**config.mk**
```make
export PLATFORM = ihp-sg13g2
export DESIGN_NAME = vec_alu_sequencer
export DESIGN_NICKNAME = d
export VERILOG_FILES = /design/src/rtl/vec_alu_sequencer.sv
export SDC_FILE = /design/constraint.sdc
export NUM_CORES = 1
export LEC_CHECK = 0
export BUFFER_PORTS_ARGS = -buffer_cell sg13g2_buf_2
export CORE_UTILIZATION = 40
export DETAILED_ROUTE_END_ITERATION = 8
export HOLD_SLACK_MARGIN = 0.1
export PLACE_DENSITY = 0.6
export SYNTH_ARGS = -nofsm -noshare
export SYNTH_HDL_FRONTEND = slang
export SYNTH_SLANG_ARGS = --single-unit
export TNS_END_PERCENT = 20
```
**constraint.sdc**
```tcl
create_clock -name clk -period 1.11 [get_ports clk]
set_input_delay 0.111 -clock clk [delete_from_list [all_inputs] [get_ports clk]]
set_output_delay 0.111 -clock clk [all_outputs]
set_load 0.1 [all_outputs]
```
**src/rtl/vec_alu_sequencer.sv**
```systemverilog
// -----------------------------------------------------------------------------
// vec_alu_sequencer
//
// Takes one 5-bit exec word per instruction, registers the decoded ALU control
// set and plays the instruction out to the lane ALUs as lane-group beats.
// Vector instructions produce one beat per group of LANES elements. Scalar
// instructions and func=1 instructions produce a single beat on lane 0.
// Division beats are spaced DIV_CYCLES apart. Illegal opcodes produce an err
// pulse, and no beats are issued for them.
//
// Optional build macro: VEC_MASK_EN
//   Adds a vmask input that is captured along with exec. Lane enables of vector
//   beats are ANDed with the mask. Beats whose lanes are all masked off are
//   skipped entirely.
//
// Ports
//   clk, rst_n      clock (rising edge) and asynchronous active-low reset
//   exec            [4]=func, [3:1]=opcode, [0]=immediate select
//   exec_valid      exec handshake valid
//   exec_ready      exec handshake ready (IDLE only)
//   opALU           ALU operation code
//   operALUe        scalar ALU operation
//   operALUve       vector-scalar ALU operation
//   operSum         vector-vector adder operation
//   muxSelect       operand B source: 0=register, 1=immediate
//   lane_en         per-lane enable of the current beat
//   elem_idx        index of the first element of the current beat
//   beat_valid      beat handshake valid
//   beat_ready      beat handshake ready from the lanes
//   beat_last       current beat is the final beat of the instruction
//   done            one-cycle pulse when the instruction completes
//   err             one-cycle pulse when an illegal opcode is rejected
//   vmask           (VEC_MASK_EN only) element mask, captured with exec
// -----------------------------------------------------------------------------
module vec_alu_sequencer #(
  parameter int VLEN       = 8,
  parameter int LANES      = 2,
  parameter int DIV_CYCLES = 4
) (
  input  logic                   clk,
  input  logic                   rst_n,
  input  logic [4:0]             exec,
  input  logic                   exec_valid,
  output logic                   exec_ready,
  output logic [2:0]             opALU,
  output logic                   operALUe,
  output logic                   operALUve,
  output logic                   operSum,
  output logic                   muxSelect,
  output logic [LANES-1:0]       lane_en,
  output logic [$clog2(VLEN):0]  elem_idx,
  output logic                   beat_valid,
  input  logic                   beat_ready,
  output logic                   beat_last,
  output logic                   done,
  output logic                   err
`ifdef VEC_MASK_EN
  ,
  input  logic [VLEN-1:0]        vmask
`endif
);

  localparam int EW = $clog2(VLEN) + 1;
  localparam int NB = (VLEN + LANES - 1) / LANES;
  localparam int CW = $clog2(DIV_CYCLES) + 1;

  typedef enum logic [1:0] {IDLE, BEAT, WAIT, DONE} state_t;

  typedef struct packed {
    logic          found;
    logic [EW-1:0] idx;
  } beat_sel_t;

  // Lanes of beat k that hold real elements and are not masked off. Shifting in
  // zeros past VLEN gives the geometric bound for the partial last beat.
  function automatic logic [LANES-1:0] lanes_of(input logic [VLEN-1:0] m, input int k);
    logic [VLEN-1:0] sh;
    sh = m >> (k * LANES);
    return sh[LANES-1:0];
  endfunction

  // Returns the first beat at or after 'start' that has at least one live lane.
  function automatic beat_sel_t find_beat(input logic [VLEN-1:0] m, input int start);
    beat_sel_t r;
    r = '0;
    for (int j = 0; j < NB; j++) begin
      if (!r.found && j >= start && (|lanes_of(m, j))) begin
        r.found = 1'b1;
        r.idx   = EW'(j);
      end
    end
    return r;
  endfunction

  state_t          state, state_n;
  logic [EW-1:0]   k, k_n;
  logic [CW-1:0]   wait_cnt, wait_n;
  logic            is_div;
  logic            is_vec;
  logic [VLEN-1:0] vmask_in;
  logic [VLEN-1:0] vmask_q;

  logic [2:0]      dec_op;
  logic            dec_e, dec_ve, dec_sum, dec_illegal, dec_div, dec_vec;
  logic            accept;
  beat_sel_t       first_sel, next_sel;
  logic [LANES-1:0] cur_lanes;
  logic            cur_last;

`ifdef VEC_MASK_EN
  assign vmask_in = vmask;

  always_ff @(posedge clk or negedge rst_n) begin
    if (!rst_n)
      vmask_q <= '0;
    else if (accept && !dec_illegal)
      vmask_q <= vmask_in;
  end
`else
  assign vmask_in = '1;
  assign vmask_q  = '1;
`endif

  // Instruction decode of the incoming exec word.
  always_comb begin
    // NOTE: every output of a combinational block gets a default first, so no
    // path can leave it unassigned and infer a latch.
    dec_op      = exec[3:1];
    dec_e       = 1'b0;
    dec_ve      = 1'b0;
    dec_sum     = 1'b0;
    dec_illegal = 1'b0;
    if (exec[4]) begin
      dec_op = 3'b111;
    end else begin
      unique case (exec[3:1])
        3'b000, 3'b010, 3'b011: dec_e       = 1'b1;
        3'b001, 3'b100, 3'b110: dec_ve      = 1'b1;
        3'b101:                 dec_sum     = 1'b1;
        default:                dec_illegal = 1'b1;
      endcase
    end
  end

  assign dec_div = !exec[4] && (exec[3:1] == 3'b110);
  assign dec_vec = dec_ve || dec_sum;
  assign accept  = (state == IDLE) && exec_ready && exec_valid;
  assign is_vec  = operALUve || operSum;

  assign first_sel = find_beat(vmask_in, 0);
  assign next_sel  = find_beat(vmask_q, int'(k) + 1);
  assign cur_lanes = is_vec ? lanes_of(vmask_q, int'(k)) : LANES'(1);
  assign cur_last  = !is_vec || !next_sel.found;

  always_comb begin
    state_n = state;
    k_n     = k;
    wait_n  = wait_cnt;
    unique case (state)
      IDLE: begin
        if (accept && !dec_illegal) begin
          if (!dec_vec) begin
            state_n = BEAT;
            k_n     = '0;
          end else if (first_sel.found) begin
            state_n = BEAT;
            k_n     = first_sel.idx;
          end else begin
            state_n = DONE;
          end
        end
      end
      BEAT: begin
        if (beat_ready) begin
          if (cur_last) begin
            state_n = DONE;
          end else begin
            k_n = next_sel.idx;
            if (is_div && (DIV_CYCLES > 1)) begin
              state_n = WAIT;
              wait_n  = CW'(DIV_CYCLES - 1);
            end
          end
        end
      end
      WAIT: begin
        if (wait_cnt <= CW'(1))
          state_n = BEAT;
        else
          wait_n = wait_cnt - CW'(1);
      end
      DONE:    state_n = IDLE;
      default: state_n = IDLE;
    endcase
  end

  always_ff @(posedge clk or negedge rst_n) begin
    if (!rst_n) begin
      state      <= IDLE;
      k          <= '0;
      wait_cnt   <= '0;
      exec_ready <= 1'b0;
      err        <= 1'b0;
      opALU      <= '0;
      operALUe   <= 1'b0;
      operALUve  <= 1'b0;
      operSum    <= 1'b0;
      muxSelect  <= 1'b0;
      is_div     <= 1'b0;
    end else begin
      // NOTE: state registers use non-blocking assignments so that every flop
      // samples values from before the clock edge, regardless of statement order.
      state    <= state_n;
      k        <= k_n;
      wait_cnt <= wait_n;
      // exec_ready is registered. It stays low during reset and in the DONE
      // cycle, and it rises in the first cycle that is back in IDLE.
      exec_ready <= (state_n == IDLE);
      err        <= accept && dec_illegal;
      if (accept && !dec_illegal) begin
        opALU     <= dec_op;
        operALUe  <= dec_e;
        operALUve <= dec_ve;
        operSum   <= dec_sum;
        muxSelect <= exec[0];
        is_div    <= dec_div;
      end
    end
  end

  assign beat_valid = (state == BEAT);
  assign lane_en    = beat_valid ? cur_lanes : '0;
  assign elem_idx   = beat_valid ? EW'(int'(k) * LANES) : '0;
  assign beat_last  = beat_valid && cur_last;
  assign done       = (state == DONE);

endmodule
```
== Word-level counts from Yosys, hierarchy flattened ==
Index checks and enable logic that the tools add are counted.
Word-level totals
  bits in registers: 19
  input port bits: 9
  output and inout port bits: 18
Cells by class
  add/subtract/negate cells: 2
  magnitude comparators: 5
  equality and inequality tests: 14
  shift-type cells: 1
  mux-type cells: 31
  reductions and logical operators: 28
Operators with widths (count)
  2-to-1 mux 5 bit: 4
  2-to-1 mux 4 bit: 4
  2-to-1 mux 3 bit: 5
  2-to-1 mux 2 bit: 7
  >= comparator 1 x 5 -> 1 bit (first input constant): 2
  >= comparator 2 x 5 -> 1 bit (first input constant): 2
  equality test 3 bit (second input constant): 3
  logical AND 1 bit: 9
  2-to-1 mux 1 bit: 8
  case mux 2 bit (4 select lines): 1
  case mux 4 bit (2 select lines): 1
  right shift 8 x 5 -> 2 bit (first input constant): 1
  zero test 1 bit: 7
  OR reduction 7 bit: 1
  equality test 3 x 2 -> 1 bit (second input constant): 2
  inequality test 2 x 1 -> 1 bit (second input constant): 3
  case mux 3 bit (2 select lines): 1
  OR reduction 3 bit: 2
  adder 4 x 1 -> 5 bit (second input constant): 1
  AND reduction 5 bit: 1
  equality test 2 bit (second input constant): 2
  zero test 2 bit: 2
  inequality test 2 bit (second input constant): 2
  AND reduction 4 bit: 1
  7 further kinds: 9

== Longest topological paths before layout ==
Gate-level depths: netlist of run 1.
  word-level depth: 18
  gate-level depth with buffers: 6

== Worst setup path before layout of run 1 ==
No wires, ideal clock.
  kind: flip-flop to flip-flop
  start: register operALUve
  end: register wait_cnt[1]
  library setup time: 0.128 ns
  data arrival time: 1.268 ns
  required time: 0.982 ns
  path slack: -0.286 ns
  stages on the path, launching flop included: 6
  buffers on the path: 0
  path through: dfrbpq_1 -> nor2_1 -> o21ai_1 -> inv_2 -> or2_1 -> a22oi_1
On the way
  cells in the longest elaborated chain, start to end: 5
Ends and longest elaborated chain
  from (decl): line 47  | output logic operALUve,
  from (signal assigned): line 223  | operALUve <= dec_ve;
  logical OR 1 bit: line 148  | assign is_vec = operALUve || operSum;
  zero test 1 bit: line 153  | assign cur_last = !is_vec || !next_sel.found;
  logical OR 1 bit: line 153
  inequality test 2 bit (no source line)
  AND reduction 5 bit (no source line)
  to (signal assigned): line 215  | wait_cnt <= wait_n;
  to (decl): line 97  | logic [CW-1:0] wait_cnt, wait_n;
Every way passes these cells.
A chain may end at the register's enable or synchronous reset.

== Final worst setup path of run 1 ==
  start: register state[1]
  end: output beat_last
On the way
  cells in the longest elaborated chain, start to end: 2
Ends and longest elaborated chain
  from (decl): line 95  | state_t state, state_n;
  from (signal assigned): line 213  | state <= state_n;
  equality test 2 x 1 -> 1 bit: line 231  | assign beat_valid = (state == BEAT);
  logical AND 1 bit: line 234  | assign beat_last = beat_valid && cur_last;
  to (decl): line 54  | output logic beat_last,
Every way passes these cells.

==> flow_metrics.env, run 1 <==
export IMPL_status="finished clean"
export IMPL_portBuffers=24
export IMPL_grt_overflow_total=0
export IMPL_cap_violations=0
export IMPL_r2r_end="opALU[2]"
export IMPL_synth_comb_area_leader="simple AND/OR/NAND/NOR gates"
export IMPL_seq_area_sq_um=836
export IMPL_end_kind="output port"
export IMPL_cts_tree="done"
export IMPL_initial_utilization_pct=42.3
export IMPL_post_synth_mux_area_share_pct=2.24
export IMPL_cp_data_required_time_ps=1000
export IMPL_finalPower_mw=3.46
export IMPL_ys_top_cells_by_area="dfrbpq_1 51%, a21oi_1 5.6%, and2_1 5.0%, a22oi_1 4.7%, nor2_1 4.5%"
export IMPL_ant_nets=0
export IMPL_fmax_ghz=0.965
export IMPL_htreeDepth=2
export IMPL_rows=16
export IMPL_ir_drop_v=0.0199
export IMPL_clkSlewWorstSetupHoldPaths_ps=60
export IMPL_die_w_um=98.7
export IMPL_fin_crit_ps=1040
export IMPL_clock_latency_ps=190
export IMPL_drcViolationCount=0
export IMPL_root_buffer="buf_2"
export IMPL_clock_sinks=17
export IMPL_synth_cell_types=24
export IMPL_wl_metal4_um=77
export IMPL_rrSetupSlack_ps=140
export IMPL_synth_seq_area_share_pct=51.4
export IMPL_fillers=219
export IMPL_nWellTaps=0
export IMPL_finClkSkew_ps=10.6
export IMPL_gp_congestion=0.490
export IMPL_drive_gt1_share_pct=30.2
export IMPL_critPathKind="flip-flop to output port"
export IMPL_leakagePower_nw=128
export IMPL_ios=27
export IMPL_drt_first_pass_iters=4
export IMPL_finalSetupViolations=0
export IMPL_period_share_pct=93.4
export IMPL_dr_wl_metal3_mm=1.31
export IMPL_avgViaCountPerCell=5.57
export IMPL_worstPathArrival_ps=930
export IMPL_hold_end="operALUe"
export IMPL_synth_compound_area_share_pct=13.6
export IMPL_synth_seq_cells=17
export IMPL_multiInputGateArea_sq_um=699
export IMPL_ff2ff_path_depth=4
export IMPL_drv_fanout=0
export IMPL_die_height_um=98.7
export IMPL_nets=147
export IMPL_cp_start_kind="flip-flop"
export IMPL_synthTopCellsByCount="17 x dfrbpq_1, 10 x a21oi_1, 10 x nor2_1, 9 x and2_1, 7 x a22oi_1"
export IMPL_fp_dieArea_sq_um=9740
export IMPL_netlist_instances=103
export IMPL_num_vias=774
export IMPL_worst_r2r_startpoint="state[0]"
export IMPL_min_from="exec[2]"
export IMPL_drt_iter0_drc=54
export IMPL_grt_max_degree=9
export IMPL_hold_class="input port to flip-flop"
export IMPL_core_sq_um=3830
export IMPL_numCtsBuffers=5
export IMPL_wl_per_cell_um=21.8
export IMPL_gr_usage_all_layers_pct=4.89
export IMPL_cts_buffer_depth=2
export IMPL_yosysTopAreaCellShare_pct=51.4
export IMPL_antenna_found_initial=0
export IMPL_synthToLayoutAreaGrowth_pct=21.9
export IMPL_grt_first_pass_wirelength_mm=4.92
export IMPL_yosys_warnings=1
export IMPL_powerDensity_nw_per_um2=1750
export IMPL_setup_tns_final_ps=0
export IMPL_num_antenna_cells=0
export IMPL_syn_area_per_cell_sq_um=15.7
export IMPL_drv_slew=0
export IMPL_grt_pass1_vias=829
export IMPL_cp_max_fo=5
export IMPL_synth_ff_type="dfrbpq_1"
export IMPL_metal2Wirelength_mm=1.63
export IMPL_hold_viol=0
export IMPL_yosys_area_share_xor_xnor_pct=0.895
export IMPL_place_hpwl_mm=2.41
export IMPL_synth_cell_area_sq_um=1620
export IMPL_post_synth_top_area_cell="dfrbpq_1"
export IMPL_yosys_cell_count_top_type="dfrbpq_1"
export IMPL_drt_total_wl_mm=3.02
export IMPL_min_delay_path_depth=3
export IMPL_yosys_area_share_simple_pct=26.3
export IMPL_worstMarginPinSlew_ps=225
export IMPL_relSlewSlack_pct=91.0
-- report_power, final --
part	total, mW	internal [mW]	switching [mW]
Sequential	1.33	1.20	0.130
Clock	0.239	0.0976	0.142
Combinational	1.89	0.521	1.37
-- state kept, by name, summed over array words and instances, names as in the netlist --
name,count
opALU,3
wait_cnt,3
k,2
state,2
err,1
exec_ready,1
is_div,1
muxSelect,1
operALUe,1
operALUve,1
operSum,1
-- how the worst max path moves through the flow --
stage	depth (start not counted)	to	start
global placement	4	opALU[2]	state[0]
floorplan	2	lane_en[1]	operALUve
finish	6	beat_last	state[1]
detailed placement	4	opALU[2]	state[0]
CTS	5	beat_last	state[1]
global route	6	beat_last	state[1]
-- cell type report --
cell class                      count  area share, %
Tie cell                            2          0.734
Inverter                            8           2.57
Multi-Input combinational cell     73           35.3
Clock buffer                        5           2.29
Clock inverter                      3          0.826
Timing Repair Buffer               31           16.0
Sequential cell                    17           42.3
-- critical path: stages, from the launching register on --
cell and delay, ps:
dfrbpq_1 200, nand2b_2 130, inv_2 60, o21ai_1 50, buf_2 110, inv_4 30, buf_4 160
-- placed cells by master (no fill, tap or decap), drive strengths merged --
master       Yosys  routed
mux2             2       2
nand2b           6       6
dfrbpq          17      17
tielo            1       2
a21oi           10      10
a22oi            7       7
xor2             1       1
or2              7       7
o21ai            6       6
nor2b            2       2
nor2            12      12
and2             9       9
nand2            6       6
buf              4      35
inv              8      11
nor3             4       4
dlygate4sd3      0       1
nor4             1       1
-- metrics by stage --
| step | worst slack, ps | hold slack [ps] | cell area (sq um) | instances | utilization (%) |
|---|---|---|---|---|---|
| after floorplan | -69.3 | 208 | 1640 | 104 | - |
| after global placement | 150 | 272 | 1840 | 127 | 48.0 |
| after detailed placement | 141 | 271 | 1840 | 127 | 48.0 |
| after CTS | 6.20 | 103 | 1910 | 135 | 49.9 |
| after global routing | -7.16 | 125 | 1980 | 139 | 51.6 |
| final | 73.2 | 131 | 1980 | 139 | 51.6 |
-- logic make-up (layout without fill, tap and decap cells) --
group | count (synthesis) | in the layout
AO/OA/AOI/OAI | 23 | 23
XOR/XNOR | 1 | 1
buffers and inverters | 12 | 47
flip-flops | 17 | 17
multiplexers | 2 | 2
other | 1 | 2
AND/OR/NAND/NOR | 47 | 47
-- per-layer routing --
layer	share of wire, %	vias to the layer above	global-route usage, %
Metal1	-	419	-
Metal2	54	338	12.7
Metal5	0	-	0
Metal3	43	17	7.51
Metal4	2.5	0	0
-- what timing repair did --
action                                  4_1_cts  5_1_grt
hold buffers                                  0        1
setup buffers                                 0        3
pin swaps                                     0        1
endpoints found under the hold margin         0        1
resized for setup                             2        4
endpoints found under the setup margin        2        4
Note: power is estimated with default switching activity, not from simulation.
==> inputs of run 2 (changes only) <==
--- a/config.mk
+++ b/config.mk
@@ -5,6 +5,7 @@
 export SDC_FILE = /design/constraint.sdc
 export NUM_CORES = 1
 export LEC_CHECK = 0
+export ABC_AREA = 1
 export BUFFER_PORTS_ARGS = -buffer_cell sg13g2_buf_2
 export CORE_UTILIZATION = 40
 export DETAILED_ROUTE_END_ITERATION = 8
==> run 2 against run 1 <==
  * Routed wire length fell by 0.96%
  * Worst hold slack worse by 12 ps
  * Non-clock buffer count shrank 1
  * Global-route usage is 0.088 points lower
  * Maximum frequency up 1.7%
  * Die area fell by 0.80%
==> flow_metrics.env, run 2 <==
export IMPL_avgViaCountPerCell=5.31
export IMPL_final_common_cell="nand2_1"
export IMPL_die_height_um=98.3
export IMPL_clock_sinks=17
export IMPL_p_sw_mw=1.59
export IMPL_cts_tree="done"
export IMPL_rrSetupSlack_ps=180
export IMPL_wl_per_cell_um=20.1
export IMPL_cp_start_kind="flip-flop"
export IMPL_slowest_stage="dfrbpq_2"
export IMPL_clock_latency_ps=190
export IMPL_synth_cell_area_sq_um=1600
export IMPL_nWellTaps=0
export IMPL_fin_crit_ps=1020
export IMPL_post_synth_top_area_cell="dfrbpq_1"
export IMPL_critPathKind="flip-flop to output port"
export IMPL_netlist_instances=113
export IMPL_leakagePower_nw=120
export IMPL_fmax_ghz=0.981
export IMPL_crit_path_max_incr_delay_ps=210
export IMPL_cp_max_fo=7
export IMPL_yosys_warnings=1
export IMPL_hold_class="input port to flip-flop"
export IMPL_hold_end="is_div"
export IMPL_cp_startpoint="state[0]"
export IMPL_relSlewSlack_pct=91.0
export IMPL_yosysTopAreaCellShare_pct=52.0
export IMPL_finalPower_mw=3.30
export IMPL_ios=27
export IMPL_yosys_cell_count_top_type="nand2_1"
export IMPL_fin_ws_ps=90.7
export IMPL_cp_data_required_time_ps=1000
export IMPL_powerDensity_nw_per_um2=1660
export IMPL_synth_seq_area_share_pct=52.0
export IMPL_rows=16
export IMPL_sw_frac_of_total_pct=48.0
export IMPL_htreeDepth=2
export IMPL_portBuffers=24
export IMPL_min_from="exec[2]"
export IMPL_p_int_mw=1.72
export IMPL_clkSlewWorstSetupHoldPaths_ps=60
export IMPL_root_buffer="buf_2"
export IMPL_ff2ff_path_depth=8
export IMPL_drt_total_wl_mm=3.00
export IMPL_finish_utilization_pct=52.5
export IMPL_worst_r2r_startpoint="exec_ready"
export IMPL_ys_top_cells_by_area="dfrbpq_1 52%, nand2_1 13%, o21ai_1 5.7%, inv_1 5.1%, nor2_1 3.6%"
export IMPL_period_share_pct=91.8
export IMPL_num_antenna_cells=0
export IMPL_drcViolationCount=0
export IMPL_ant_nets=0
export IMPL_cap_violations=0
export IMPL_grt_first_pass_wirelength_mm=4.80
export IMPL_initial_utilization_pct=42.1
export IMPL_final_cell_mix="27 x nand2_1, 25 x buf_2, 17 x inv_1"
export IMPL_drv_slew=0
export IMPL_clockPowerShare_pct=7.3
export IMPL_nets=157
export IMPL_antenna_found_initial=0
export IMPL_largestRegisters="opALU (3), wait_cnt (3)"
export IMPL_drv_fanout=0
export IMPL_cts_buffer_depth=2
export IMPL_syn_area_per_cell_sq_um=14.2
export IMPL_min_delay_path_depth=3
export IMPL_gp_congestion=0.474
export IMPL_rsz0062_at_grt="false"
export IMPL_end_kind="output port"
export IMPL_synth_cell_types=18
export IMPL_drt_first_pass_iters=2
export IMPL_place_hpwl_mm=2.43
export IMPL_drt_iter0_drc=38
export IMPL_grt_overflow_total=0
export IMPL_path_cells="inv_4, nor2_2, inv_4, nor2b_2, buf_2"
export IMPL_p_seq_share_pct=38.7
export IMPL_power_frac_comb_pct=53.9
export IMPL_worstPathArrival_ps=910
export IMPL_hold_viol=0
export IMPL_grt_pass1_vias=812
export IMPL_status="finished clean"
export IMPL_drive_gt1_share_pct=30.9
export IMPL_worstMarginPinSlew_ps=225
export IMPL_path_common_cell="inv_4"
export IMPL_r2r_end="k[1]"
export IMPL_ir_drop_v=0.0371
export IMPL_postCtsSetupBuffers=0
export IMPL_finClkSkew_ps=4.77
export IMPL_dp_slack_ps=189
export IMPL_fin_worst_hold_slack_ps=119
export IMPL_finalSetupViolations=0
export IMPL_num_vias=791
export IMPL_synthTopCellsByCount="28 x nand2_1, 17 x dfrbpq_1, 15 x inv_1, 10 x o21ai_1, 8 x nor2_1"
export IMPL_synth_ff_type="dfrbpq_1"
export IMPL_synth_seq_cells=17
export IMPL_fp_dieArea_sq_um=9660
export IMPL_grt_max_degree=8
export IMPL_die_w_um=98.3
export IMPL_numCtsBuffers=5
export IMPL_gr_usage_all_layers_pct=4.80
export IMPL_core_sq_um=3800
export IMPL_synthToLayoutAreaGrowth_pct=24.6
==> run 2: changes by cell type after synthesis, sizes merged, moves of 4 or more <==
cell	previous run	this run
nand3	0	6
or2	7	0
nand2	6	33
and2	9	2
inv	8	18
o21ai	6	10
a21oi	10	6
a22oi	7	0
nand2b	6	0
==> run 2: logic make-up after synthesis <==
logic type	share of synthesized area (%)
simple gates	29.1
buf+inv	8.27
flops	52.0
compound gates	9.06
mux	1.13
other cells	0.453
==> run 2: what timing repair did <==
| action | 4_1_cts | 5_1_grt |
|---|---|---|
| setup endpoints to repair | 0 | 5 |
| hold buffers | 0 | 2 |
| resized for setup | 0 | 5 |
| endpoints found under the hold margin | 0 | 4 |
==> run 2: layout make-up <==
type,count,area (sq um)
Multi-Input combinational cell,74,642
Clock buffer,5,45.4
Fill cell,238,1810
Sequential cell,17,835
Tie cell,2,14.5
Inverter,18,116
Clock inverter,3,16.3
Timing Repair Buffer,30,327
==> run 2: metal layers <==
metal | wire, um | global-route usage (%) | up-vias
Metal2 | 1560 | 11.2 | 349
Metal4 | 43 | 0 | 0
Metal1 | - | - | 434
Metal5 | 0 | 0 | -
Metal3 | 1390 | 8.32 | 8
==> run 2: worst max-delay path, delay by kind of cell, from the launching register on <==
kind,cells,cell delay [ps]
flops,1,210
buf+inv,3,310
simple gates,2,200
==> run 2: worst max path at each step <==
stage | to | slack, ps
4_1_cts | beat_last | 1
2_1_floorplan | elem_idx[1] | -90
3_3_place_gp | wait_cnt[2] | 200
3_5_place_dp | k[0] | 190
6_report | elem_idx[1] | 90
5_1_grt | elem_idx[1] | 1
==> run 2: power groups by stage <==
stage / logic [mW] / clock network [mW] / registers (mW)
CTS: 1.72 / 0.253 / 1.28
floorplan: 0.968 / 0 / 1.71
finish: 1.78 / 0.242 / 1.28
global placement: 1.71 / 0 / 1.29
detailed placement: 1.72 / 0 / 1.30
global route: 1.90 / 0.282 / 1.30
==> run 2: through the flow <==
step,cells,instance area (sq um),setup TNS (ps)
floorplan,114,1630,-388
global placement,139,1870,0
detailed placement,139,1870,0
CTS,147,1930,0
global route,149,2000,0
finish,149,2000,0
